<file path="src/rtl/memory_control.sv">
// Memory controller: arbitrates instruction and data requests onto one RAM port.
// Define MEMCTL_STATS_EN to enable the icount/dcount completion counters.
module memory_control #(
    parameter int unsigned ADDR_W  = 32,
    parameter int unsigned DATA_W  = 32,
    parameter int unsigned TIMEOUT = 64
) (
    input  logic              CLK,
    input  logic              RST,
    input  logic              iREN,
    input  logic [ADDR_W-1:0] iaddr,
    input  logic              dREN,
    input  logic              dWEN,
    input  logic [ADDR_W-1:0] daddr,
    input  logic [DATA_W-1:0] dstore,
    output logic              iwait,
    output logic              dwait,
    output logic [DATA_W-1:0] iload,
    output logic [DATA_W-1:0] dload,
    output logic              merr,
    output logic              ramREN,
    output logic              ramWEN,
    output logic [ADDR_W-1:0] ramaddr,
    output logic [DATA_W-1:0] ramstore,
    input  logic [DATA_W-1:0] ramload,
    input  logic              ramready,
    output logic [31:0]       icount,
    output logic [31:0]       dcount
);
    localparam int unsigned CNT_W = (TIMEOUT > 1) ? $clog2(TIMEOUT) : 1;

    typedef enum logic [2:0] {IDLE, DBUSY, IBUSY, DRESP, IRESP} state_t;

    state_t            state, state_nxt;
    logic              last_d, last_d_nxt;
    logic              is_wr, is_wr_nxt;
    logic [CNT_W-1:0]  cnt, cnt_nxt;
    logic [ADDR_W-1:0] addr_nxt;
    logic [DATA_W-1:0] store_nxt, iload_nxt, dload_nxt;
    logic              tmo, tmo_hit;
    logic              iwait_nxt, dwait_nxt, merr_nxt, ren_nxt, wen_nxt;

    assign tmo_hit = (TIMEOUT != 0) && (cnt == CNT_W'(TIMEOUT - 1));

    // State and datapath register; every output is loaded from its precomputed next value
    always_ff @(posedge CLK or posedge RST) begin
        if (RST) begin
            state    <= IDLE;
            last_d   <= 1'b0;
            is_wr    <= 1'b0;
            cnt      <= '0;
            iwait    <= 1'b1;
            dwait    <= 1'b1;
            iload    <= '0;
            dload    <= '0;
            merr     <= 1'b0;
            ramREN   <= 1'b0;
            ramWEN   <= 1'b0;
            ramaddr  <= '0;
            ramstore <= '0;
        end else begin
            state    <= state_nxt;
            last_d   <= last_d_nxt;
            is_wr    <= is_wr_nxt;
            cnt      <= cnt_nxt;
            iwait    <= iwait_nxt;
            dwait    <= dwait_nxt;
            iload    <= iload_nxt;
            dload    <= dload_nxt;
            merr     <= merr_nxt;
            ramREN   <= ren_nxt;
            ramWEN   <= wen_nxt;
            ramaddr  <= addr_nxt;
            ramstore <= store_nxt;
        end
    end

    // Next state: alternating arbitration, RAM completion and timeout abort
    always_comb begin
        state_nxt  = state;
        last_d_nxt = last_d;
        is_wr_nxt  = is_wr;
        cnt_nxt    = cnt;
        addr_nxt   = ramaddr;
        store_nxt  = ramstore;
        iload_nxt  = iload;
        dload_nxt  = dload;
        tmo        = 1'b0;
        unique case (state)
            IDLE: begin
                if (iREN && (last_d || !(dREN || dWEN))) begin
                    state_nxt = IBUSY;
                    addr_nxt  = iaddr;
                    is_wr_nxt = 1'b0;
                end else if (dREN || dWEN) begin
                    state_nxt = DBUSY;
                    addr_nxt  = daddr;
                    store_nxt = dstore;
                    is_wr_nxt = dWEN;
                end
            end
            DBUSY, IBUSY: begin
                cnt_nxt = cnt + CNT_W'(1);
                if (ramready) begin
                    cnt_nxt   = '0;
                    state_nxt = (state == DBUSY) ? DRESP : IRESP;
                    if (state == IBUSY) begin
                        iload_nxt = ramload;
                    end else if (!is_wr) begin
                        dload_nxt = ramload;
                    end
                end else if (tmo_hit) begin
                    cnt_nxt   = '0;
                    tmo       = 1'b1;
                    state_nxt = (state == DBUSY) ? DRESP : IRESP;
                end
            end
            DRESP: begin
                last_d_nxt = 1'b1;
                state_nxt  = IDLE;
            end
            IRESP: begin
                last_d_nxt = 1'b0;
                state_nxt  = IDLE;
            end
            default: state_nxt = IDLE;
        endcase
    end

    // Outputs for the coming cycle, decoded from the next state
    always_comb begin
        ren_nxt   = (state_nxt == IBUSY) || ((state_nxt == DBUSY) && !is_wr_nxt);
        wen_nxt   = (state_nxt == DBUSY) && is_wr_nxt;
        iwait_nxt = (state_nxt != IRESP);
        dwait_nxt = (state_nxt != DRESP);
        merr_nxt  = tmo;
    end

`ifdef MEMCTL_STATS_EN
    logic [31:0] icnt, dcnt;

    // Count only responses that were not timeout aborts
    always_ff @(posedge CLK or posedge RST) begin
        if (RST) begin
            icnt <= '0;
            dcnt <= '0;
        end else begin
            if ((state == IRESP) && !merr) icnt <= icnt + 32'd1;
            if ((state == DRESP) && !merr) dcnt <= dcnt + 32'd1;
        end
    end

    assign icount = icnt;
    assign dcount = dcnt;
`else
    assign icount = '0;
    assign dcount = '0;
`endif

endmodule

</file>
<file path="config.mk">
export PLATFORM = ihp-sg13g2
export DESIGN_NAME = memory_control
export DESIGN_NICKNAME = d
export VERILOG_FILES = /design/src/rtl/memory_control.sv
export SDC_FILE = /design/constraint.sdc
export NUM_CORES = 1
export LEC_CHECK = 0
export BUFFER_PORTS_ARGS = -buffer_cell sg13g2_buf_2
export CAP_MARGIN = 40
export CORE_AREA = 20 20 185 188
export DETAILED_ROUTE_END_ITERATION = 16
export DIE_AREA = 0 0 205 208
export PLACE_DENSITY_LB_ADDON = 0.1
export SKIP_LAST_GASP = 1
export SYNTH_ARGS = -nofsm -noshare
export SYNTH_HDL_FRONTEND = slang
export SYNTH_SLANG_ARGS = --single-unit
export TNS_END_PERCENT = 100
</file>
<file path="constraint.sdc">
create_clock -name CLK -period 3.1 [get_ports CLK]
set_input_delay 0.31 -clock CLK [delete_from_list [all_inputs] [get_ports CLK]]
set_output_delay 0.31 -clock CLK [all_outputs]
set_load 0.005 [all_outputs]
</file>
==> run summary, run 1 <==
status = finished with violations
failing checks = fanout limit
antenna diode count = 0
CTS tree = built
largest net degree at the start of global routing = 17
drt total wl = 27200 um
Post-Route Utilization = 57.6%
initial DRC count = 119
Sw Pwr = 0.00172 W
DRC Markers = 0
Hold Buf Count CTS = 0
H-tree levels = 5
sequential area share after synthesis = 61.3%
Synth Flop Type = dfrbpq_1
worst hold path class = in -> reg
Slew HR = 81.3%
clock sinks = 144
starting density of the core = 43.0%
Area Growth Syn to Fin = 33.9%
reg2reg path depth = 6
Multi-input gate area = 3500 um^2
commonest cells after routing, fill and taps aside = buf_2, mux2_1, dfrbpq_1, tielo, buf_1
mean post-synth cell area = 24.8 um^2
hold path depth = 2
Routed WL per cell = 33.5 um
sw frac = 21.0%
sequential share of power = 49.6%
count of final setup violators = 0
Final #Nets = 931
combinational share of power = 23.5%
vias after detailed routing = 4326
worst slew pin tran = 0.468 ns
Clock Power Share = 26.9%
Port Buffers = 266
max cap viols = 0
WS Path Type = reg -> reg
Critical Path Source Type = flip-flop
global-route usage over all layers = 8.35%
Metal2 Wirelength = 14100 um
setup TNS = 0 ns
max-slew violations = 0
Fillers = 1377
commonest non-fill, non-tap cell in the layout = buf_2
crit-path cells = buf_1 -> nand3b_1 -> nor3_2 -> buf_1 -> buf_1 -> mux2_2
Tcrit/Tclk final = 60.2%
cts repair resizes = 0
Leakage = 835 nW
critical path's slowest cell = nor3_2
tapcell count = 0
core area = 26800 um^2
RSZ-0062 raised after global routing = false
# IOs = 331
Mapped Area = 11500 um^2
CP required = 3.35 ns
hpwl dp = 22100 um
Cell variety after synth = 31
pins over their fanout limit = 1
Clk Latency, worst-skew pair = 0.37 ns
area fraction of the dominant cell type after synthesis = 61.3%
#FFs+latches synth = 144
WL Metal3 = 12900 um
DIE AREA = 42600 um^2
routability cong. = 0.640
Via density = 5.33
Final Critical Period = 1.87 ns
vias in the first global route = 4966
die height = 208 um
Peak Freq = 536 MHz
maximum vdd ir drop = 5.70 mV
FF+latch area = 7050 um^2
area leader, netlist = dfrbpq_1
clk slew on worst S/H paths = 0.03 ns
setup repair bufs after CTS = 0
Detailed Routing Iterations Pass 1 = 4
# rows = 43
Root Buffer = buf_8
Synth Instances = 463
CP arrival = 2.12 ns
internal power = 0.00648 W
CP endpoint kind = flip-flop
initial antenna violation count = 0
Crit path largest cell delay = 0.43 ns
share of layout cells above drive strength 1 = 39.7%
Chip Width = 205 um
Min Hold Slack = 0.135 ns
first-pass GRT wire length = 38900 um
Synth Warn # = 1
Cell Pwr Density = 533 nW/um^2
Hold Violations, Final = 0
CTS Buffer Depth = 3
WL Metal4 = 181 um
total CTS buffers = 49
Post-DRT Antenna Nets = 0
most frequent CP cell = buf_1
grt ovf = 0
maximum fanout along the worst path = 8
clk_skew = 0.00307 ns
Synth area leaders = dfrbpq_1, mux2_1, buf_1
-- power groups by stage --
stage	Combinational (W)	Sequential [W]	Clock (W)
finish	0.00193	0.00407	0.00220
floorplan	0.00114	0.00405	0
CTS	0.00197	0.00408	0.00223
global route	0.00211	0.00415	0.00231
global placement	0.00193	0.00409	0
detailed placement	0.00197	0.00408	0
-- path summary, 6_finish.rpt --
| path | startpoint | end | slack, ns |
|---|---|---|---|
| worst max-delay path | state[0] | dload[31] | 1.23 |
| worst min register to register | cnt[5] | cnt[5] | 0.31 |
| min in group asynchronous | RST | cnt[4] | 0.32 |
| max in group asynchronous | RST | ramstore[17] | 2.00 |
| worst max register to register | state[0] | dload[31] | 1.23 |
| worst min-delay path | dstore[0] | ramstore[0] | 0.14 |
-- worst max-delay path: cells and delay by family, from the launching register on --
kind,cells,cell delay [ns]
muxes,1,0.22
and+or+nand+nor,2,0.66
buffers and inverters,3,0.68
DFF,1,0.18
-- synth_stat cells (2+ instances only) --
master and count:
a21o_1 3, a21oi_1 5, and2_1 3, and3_1 3
buf_1 69, buf_16 2, buf_2 8, buf_4 4
buf_8 7, dfrbpq_1 144, inv_1 6, mux2_1 159
mux2_2 2, nand2_1 8, nand2b_1 2, nand3_1 3
nor2_1 7, nor2b_1 2, nor3_1 2, o21ai_1 12
or2_1 2
-- state kept, by name, summed over array words and instances (netlist names) --
name and flops:
ramREN 1, is_wr 1, iload 32, merr 1
cnt 6, ramaddr 32, state 3, dload 32
ramWEN 1, ramstore 32, dwait 1, iwait 1
last_d 1
-- metrics by stage --
stage,instance area (um^2),total power (W),instances,setup WS (ns)
2_1_floorplan,12000,0.00519,526,0.126
3_3_place_gp,13800,0.00602,746,1.21
3_5_place_dp,13800,0.00605,746,1.16
4_1_cts,15400,0.00828,811,1.21
5_1_grt,15400,0.00857,811,1.07
6_report,15400,0.00820,811,1.23
-- kinds of logic after synthesis --
kind of cell | share of synthesized area (%)
xor+xnor | 0.126
other cells | 0.0631
mux | 25.4
compound gates | 1.80
flops | 61.3
buf+inv | 8.16
simple gates | 3.09
-- final cells by class --
cell class	count	area share, %
clock buffer	49	9.77
sequential	144	45.8
clock inverter	16	0.565
tie	64	3.02
timing repair buffer	310	17.8
multi-input combinational	221	22.7
inverter	7	0.330
-- layer usage --
metal   share of wire (%)  up-vias  GRT usage [%]
Metal1                  -     2277              -
Metal2                 52     2027           19.9
Metal3                 48       22           14.2
Metal4               0.67        0              0
Metal5                  0        -              0
Note: power is estimated with default switching activity, not from simulation.
==> run 2, diff against run 1 <==
CORE_AREA = 20 20 176 179   (was 20 20 185 188)
DIE_AREA = 0 0 196 199   (was 0 0 205 208)
clock period = 1.8 ns   (was 3.1 ns; I/O delays follow)
==> run 2 against run 1 <==
  * The flow still finishes with violations (fanout limit)
  * Clock power is 72% higher
  * Sequential power increased by 73%
  * Cell area increased by 5.8%
  * Setup slack got worse by 0.97 ns
  * Clock skew increased by 0.00097 ns
  * Global-route usage grew 1.1 points
  * Worst hold slack got worse by 0.12 ns
  * Non-clock buffer count increased by 56
  * Critical path depth down 1
  * Register-to-register slack worse by 0.97 ns
  * Sequential share of layout area down 2.5 points
  * Routed wire length is 2.7% higher
==> run summary, run 2 (same netlist as run 1, synthesis figures left out) <==
status = finished with violations
failing checks = fanout limit
initial DRC count = 154 (+29%)
reg-to-reg endpoint = ramstore[25]
tapcell count = 0 (unchanged)
vias after detailed routing = 4554 (+5.3%)
Min Hold Slack = 0.0193 ns (-0.116 ns)
Critical Path Source Type = flip-flop
setup TNS = 0 ns (unchanged)
count of final setup violators = 0 (unchanged)
Chip Width = 196 um (-4.4%)
sequential share of power = 49.3% (-0.3 points)
hold path depth = 2 (unchanged)
CP required = 2.04 ns (-1.31 ns)
pins over their fanout limit = 1 (unchanged)
DIE AREA = 39000 um^2 (-8.5%)
initial antenna violation count = 0 (unchanged)
CTS Buffer Depth = 3 (unchanged)
Area Growth Syn to Fin = 41.7%
Leakage = 644 nW (-23%)
# rows = 41 (-4.7%)
routability cong. = 0.672 (+5.0%)
Metal2 Wirelength = 15200 um (+8.2%)
vias in the first global route = 5119 (+3.1%)
Peak Freq = 653 MHz (+22%)
Routed WL per cell = 32.2 um (-3.9%)
Via density = 5.25 (-1.5%)
Slew HR = 80.8% (-0.51 points)
final worst slack = 0.268 ns (-0.966 ns)
Final Critical Period = 1.53 ns (-0.334 ns)
H-tree levels = 5 (unchanged)
Cell Pwr Density = 875 nW/um^2 (+64%)
Post-DRT Antenna Nets = 0 (unchanged)
pre-CTS setup slack = 0.228 ns (-0.933 ns)
Clock Power Share = 26.5% (-0.4 points)
maximum vdd ir drop = 6.86 mV (+20%)
combinational share of power = 24.2% (+0.7 points)
first-pass GRT wire length = 40700 um (+4.7%)
WL Metal4 = 252 um (+39%)
CP arrival = 1.78 ns (-0.34 ns)
core area = 24100 um^2 (-9.9%)
max-slew violations = 0 (unchanged)
die height = 199 um (-4.3%)
maximum fanout along the worst path = 8 (unchanged)
clk slew on worst S/H paths = 0.02 ns (about the same)
sw frac = 21.1% (+0.12 points)
drt total wl = 27900 um (+2.7%)
crit-path cells = nor3_1 -> nand3_1 -> buf_8 -> buf_8 -> mux2_1
largest net degree at the start of global routing = 17 (unchanged)
DRC Markers = 0 (unchanged)
RSZ-0062 raised after global routing = false
hold_sp = ramload[6]
clock sinks = 144 (unchanged)
Final #Nets = 987 (+6.0%)
share of layout cells above drive strength 1 = 38.2% (-1.5 points)
CTS tree = built
critical path launch point = state[1]
Finished Layout Cells = 867 (+6.9%)
FF-to-FF setup slack = 0.27 ns (-0.97 ns)
cts repair resizes = 0 (unchanged)
global-route usage over all layers = 9.40% (+1.1 points)
WL Metal3 = 12500 um (-3.7%)
most frequent CP cell = buf_8
Clk Latency, worst-skew pair = 0.36 ns (about the same)
antenna diode count = 0 (unchanged)
total power = 0.0143 W (+74%)
Min-Delay Endpoint = dload[6]
Sw Pwr = 0.00301 W (+75%)
Tcrit/Tclk final = 85.1% (+25 points)
Fillers = 1047 (-24%)
worst hold path class = in -> reg
hpwl dp = 22100 um (about the same)
reg2reg path depth = 5 (-1)
Hold Violations, Final = 0 (unchanged)
total CTS buffers = 49 (unchanged)
commonest non-fill, non-tap cell in the layout = buf_2
critical path's slowest cell = nand3_1
Crit path largest cell delay = 0.48 ns (+0.05 ns)
WS Path Type = reg -> reg
r2r startpoint = state[1]
worst slew pin tran = 0.481 ns (+0.0129 ns)
Cells after DPL = 753 (+0.94%)
clk_skew = 0.00404 ns (+0.000974 ns)
commonest cells after routing, fill and taps aside = buf_2, mux2_1, dfrbpq_1, tielo, dlygate4sd3_1
starting density of the core = 47.7% (+4.7 points)
# IOs = 331 (unchanged)
Port Buffers = 266 (unchanged)
grt ovf = 0 (unchanged)
max cap viols = 0 (unchanged)
Root Buffer = buf_8
CP endpoint kind = flip-flop
internal power = 0.0113 W (+74%)
Detailed Routing Iterations Pass 1 = 4 (unchanged)
==> run 2: timing repair <==
item	4_1_cts	5_1_grt
endpoints found under the hold margin	44	7
setup buffers	0	0
hold buffers	43	6
setup endpoints to repair	0	0
==> run 2: area by class of cell <==
cell class	count	area (um^2)	area share [%]
Clock buffer	49	1500	9.23
Inverter	7	52.6	0.323
Timing Repair Buffer	366	3630	22.3
Clock inverter	16	87.1	0.534
Multi-Input combinational cell	221	3500	21.5
Sequential cell	144	7050	43.3
Tie cell	64	464	2.85
==> run 2: power groups by stage <==
stage | sequential [W] | combinational [W] | clock (W)
2_1_floorplan | 0.00695 | 0.00196 | 0
3_3_place_gp | 0.00703 | 0.00335 | 0
3_5_place_dp | 0.00706 | 0.00340 | 0
4_1_cts | 0.00704 | 0.00348 | 0.00383
5_1_grt | 0.00716 | 0.00374 | 0.00399
6_report | 0.00703 | 0.00345 | 0.00379
==> run 2: critical path: cells and delay by family, from the launching register on <==
| family | cells | cell delay [ns] |
|---|---|---|
| flops | 1 | 0.26 |
| simple gates | 2 | 0.72 |
| buf+inv | 2 | 0.31 |
| mux | 1 | 0.13 |
==> run 2: worst max path at each step <==
stage / end / slack, ns / depth (start not counted)
finish: ramstore[25] / 0.27 / 5
global route: ramstore[25] / 0.17 / 5
CTS: dload[19] / 0.31 / 5
detailed placement: ramaddr[14] / 0.23 / 8
global placement: ramaddr[30] / 0.30 / 8
floorplan: cnt[0] / 0.16 / 1
==> run 2: through the flow <==
| stage | utilization, % | instance area [um^2] |
|---|---|---|
| 2_1_floorplan | - | 12000 |
| 3_3_place_gp | 57.7 | 13900 |
| 3_5_place_dp | 57.7 | 13900 |
| 4_1_cts | 67.2 | 16200 |
| 5_1_grt | 67.6 | 16300 |
| 6_report | 67.6 | 16300 |
==> run 2: layer usage <==
layer	GRT usage, %	part of all wire [%]
Metal5	0	0
Metal4	0	0.90
Metal3	14.9	45
Metal2	23.8	54
==> run 3, diff against run 2 <==
REMOVE_ABC_BUFFERS = 1   (was unset)
==> run 3 against run 2 <==
  * Largest cell class unchanged
  * Utilization about the same
  * The flow still finishes with violations (fanout limit)
  * Clock skew up 0.0020 ns
  * Sequential share of layout area about the same
  * Sequential power about the same
  * Register-to-register slack better by 0.12 ns
  * Global-route usage down 0.065 points
==> run summary, run 3 (same netlist as run 1, synthesis figures left out) <==
sequential share of power = 49.3% (about the same)
first-pass GRT wire length = 40100 um (-1.4%)
maximum vdd ir drop = 10.3 mV (+51%)
vias in the first global route = 5222 (+2.0%)
share of layout cells above drive strength 1 = 38.1% (-0.044 points)
Final Critical Period = 1.41 ns (-0.124 ns)
global-route usage over all layers = 9.34% (-0.065 points)
total CTS buffers = 49 (unchanged)
die height = 199 um (unchanged)
drt total wl = 27800 um (-0.45%)
cts repair resizes = 0 (unchanged)
Clk Latency, worst-skew pair = 0.37 ns (about the same)
Chip Width = 196 um (unchanged)
Fillers = 1067 (+1.9%)
clk slew on worst S/H paths = 0.03 ns (about the same)
pins over their fanout limit = 1 (unchanged)
Placed Area = 14000 um^2 (+0.44%)
initial DRC count = 138 (-10%)
CP required = 2.04 ns (about the same)
Routed WL per cell = 32.0 um (-0.57%)
max cap viols = 0 (unchanged)
max-slew violations = 0 (unchanged)
FF+latch area = 7050 um^2 (unchanged)
Sw Pwr = 0.00299 W (-0.57%)
DRC Markers = 0 (unchanged)
starting density of the core = 47.7% (unchanged)
CTS tree = built
Clock Power Share = 26.4% (about the same)
initial antenna violation count = 0 (unchanged)
internal power = 0.0113 W (+0.32%)
Leakage = 642 nW (-0.42%)
Root Buffer = buf_8
Peak Freq = 710 MHz (+8.8%)
cell area after layout = 16300 um^2 (about the same)
Cells after DPL = 758 (+0.66%)
grt ovf = 0 (unchanged)
clk_skew = 0.00605 ns (+0.00201 ns)
maximum fanout along the worst path = 8 (unchanged)
commonest cells after routing, fill and taps aside = buf_2, mux2_1, dfrbpq_1, tielo, buf_1
WL Metal3 = 13400 um (+7.7%)
RSZ-0062 raised after global routing = false
combinational share of power = 24.3% (about the same)
worst slew pin tran = 0.360 ns (-0.121 ns)
Tcrit/Tclk final = 78.2% (-6.9 points)
Metal2 Wirelength = 13700 um (-9.9%)
max layer used = Metal4
antenna diode count = 0 (unchanged)
failing checks = fanout limit
Critical Path Source Type = flip-flop
sw frac = 20.9% (-0.15 points)
commonest non-fill, non-tap cell in the layout = buf_2
Via density = 5.24 (-0.31%)
Final #Nets = 988 (+0.10%)
WS Path Type = reg -> reg
Detailed Routing Iterations Pass 1 = 4 (unchanged)
H-tree levels = 5 (unchanged)
status = finished with violations
vias after detailed routing = 4545 (-0.20%)
Area Growth Syn to Fin = 41.7% (about the same)
routability cong. = 0.705 (+5.0%)
core area = 24100 um^2 (unchanged)
Multi-input gate area = 3500 um^2 (unchanged)
CTS Buffer Depth = 3 (unchanged)
count of final setup violators = 0 (unchanged)
# IOs = 331 (unchanged)
CP arrival = 1.65 ns (-0.13 ns)
Port Buffers = 266 (unchanged)
WL Metal4 = 662 um (+160%)
Finished Layout Cells = 868 (+0.12%)
tapcell count = 0 (unchanged)
largest net degree at the start of global routing = 17 (unchanged)
Cell Pwr Density = 877 nW/um^2 (+0.16%)
hpwl dp = 22100 um (about the same)
Hold Violations, Final = 0 (unchanged)
worst hold path class = in -> reg
Slew HR = 85.6% (+4.8 points)
setup repair bufs after CTS = 0 (unchanged)
DIE AREA = 39000 um^2 (unchanged)
# rows = 41 (unchanged)
clock sinks = 144 (unchanged)
Post-DRT Antenna Nets = 0 (unchanged)
CP endpoint kind = flip-flop
run 3: cell types whose count changed in the layout (fill, tap and decap cells not counted):
cell / previous run / this run
buf_8: 35 / 36
buf_1: 42 / 46
dlygate4sd3_1: 49 / 45
inv_1: 21 / 22
inv_2: 1 / 0
buf_4: 1 / 3
buf_2: 272 / 270
run 3: stage by stage:
step                setup WS, ns  hold WS (ns)  utilization [%]  setup TNS, ns  total power, W
detailed placement         0.361         0.306             58.0              0          0.0105
CTS                        0.354     0.0000291             66.9              0          0.0144
floorplan                  -1.77         0.261                -        -219.35         0.00879
global route               0.221      0.000795             67.6              0          0.0149
global placement           0.398         0.296             58.0              0          0.0104
finish                     0.392        0.0167             67.6              0          0.0143
run 3: final timing paths:
check                             from  depth (start not counted)  slack, ns         end
max in group asynchronous          RST                          5       1.02   iload[14]
min in group asynchronous          RST                          3       0.29      cnt[0]
min reg2reg                     cnt[2]                          1       0.31      cnt[2]
max reg2reg                   state[1]                          5       0.39  ramaddr[6]
max                           state[1]                          5       0.39  ramaddr[6]
min                        ramload[11]                          2       0.02   dload[11]
run 3: power by group through the flow:
stage / sequential [W] / clock (W) / combinational, W
final: 0.00704 / 0.00378 / 0.00347
after global routing: 0.00716 / 0.00397 / 0.00378
after CTS: 0.00704 / 0.00381 / 0.00350
after detailed placement: 0.00706 / 0 / 0.00344
after global placement: 0.00704 / 0 / 0.00339
after floorplan: 0.00700 / 0 / 0.00179
run 3: repair_timing:
| action | in CTS | in global routing |
|---|---|---|
| setup endpoints to repair | 0 | 0 |
| endpoints found under the hold margin | 35 | 14 |
| hold buffers | 34 | 11 |
run 3: area by class of cell:
| cell class | count | area share, % |
|---|---|---|
| Sequential cell | 144 | 43.3 |
| Clock buffer | 49 | 9.23 |
| Tie cell | 64 | 2.85 |
| Inverter | 7 | 0.312 |
| Multi-Input combinational cell | 221 | 21.5 |
| Clock inverter | 16 | 0.534 |
| Timing Repair Buffer | 367 | 22.3 |
run 3: worst max-delay path: stages (launching register included):
cell and delay, ns:
dfrbpq_1 0.26, nor3_1 0.25, nor2b_1 0.35, buf_8 0.18, buf_8 0.09, mux2_1 0.16
run 3: metal layers:
metal / up-vias / track usage, %
Metal5: - / 0
Metal4: 0 / 0.599
Metal3: 56 / 16.1
Metal2: 2101 / 21.3
Metal1: 2388 / -
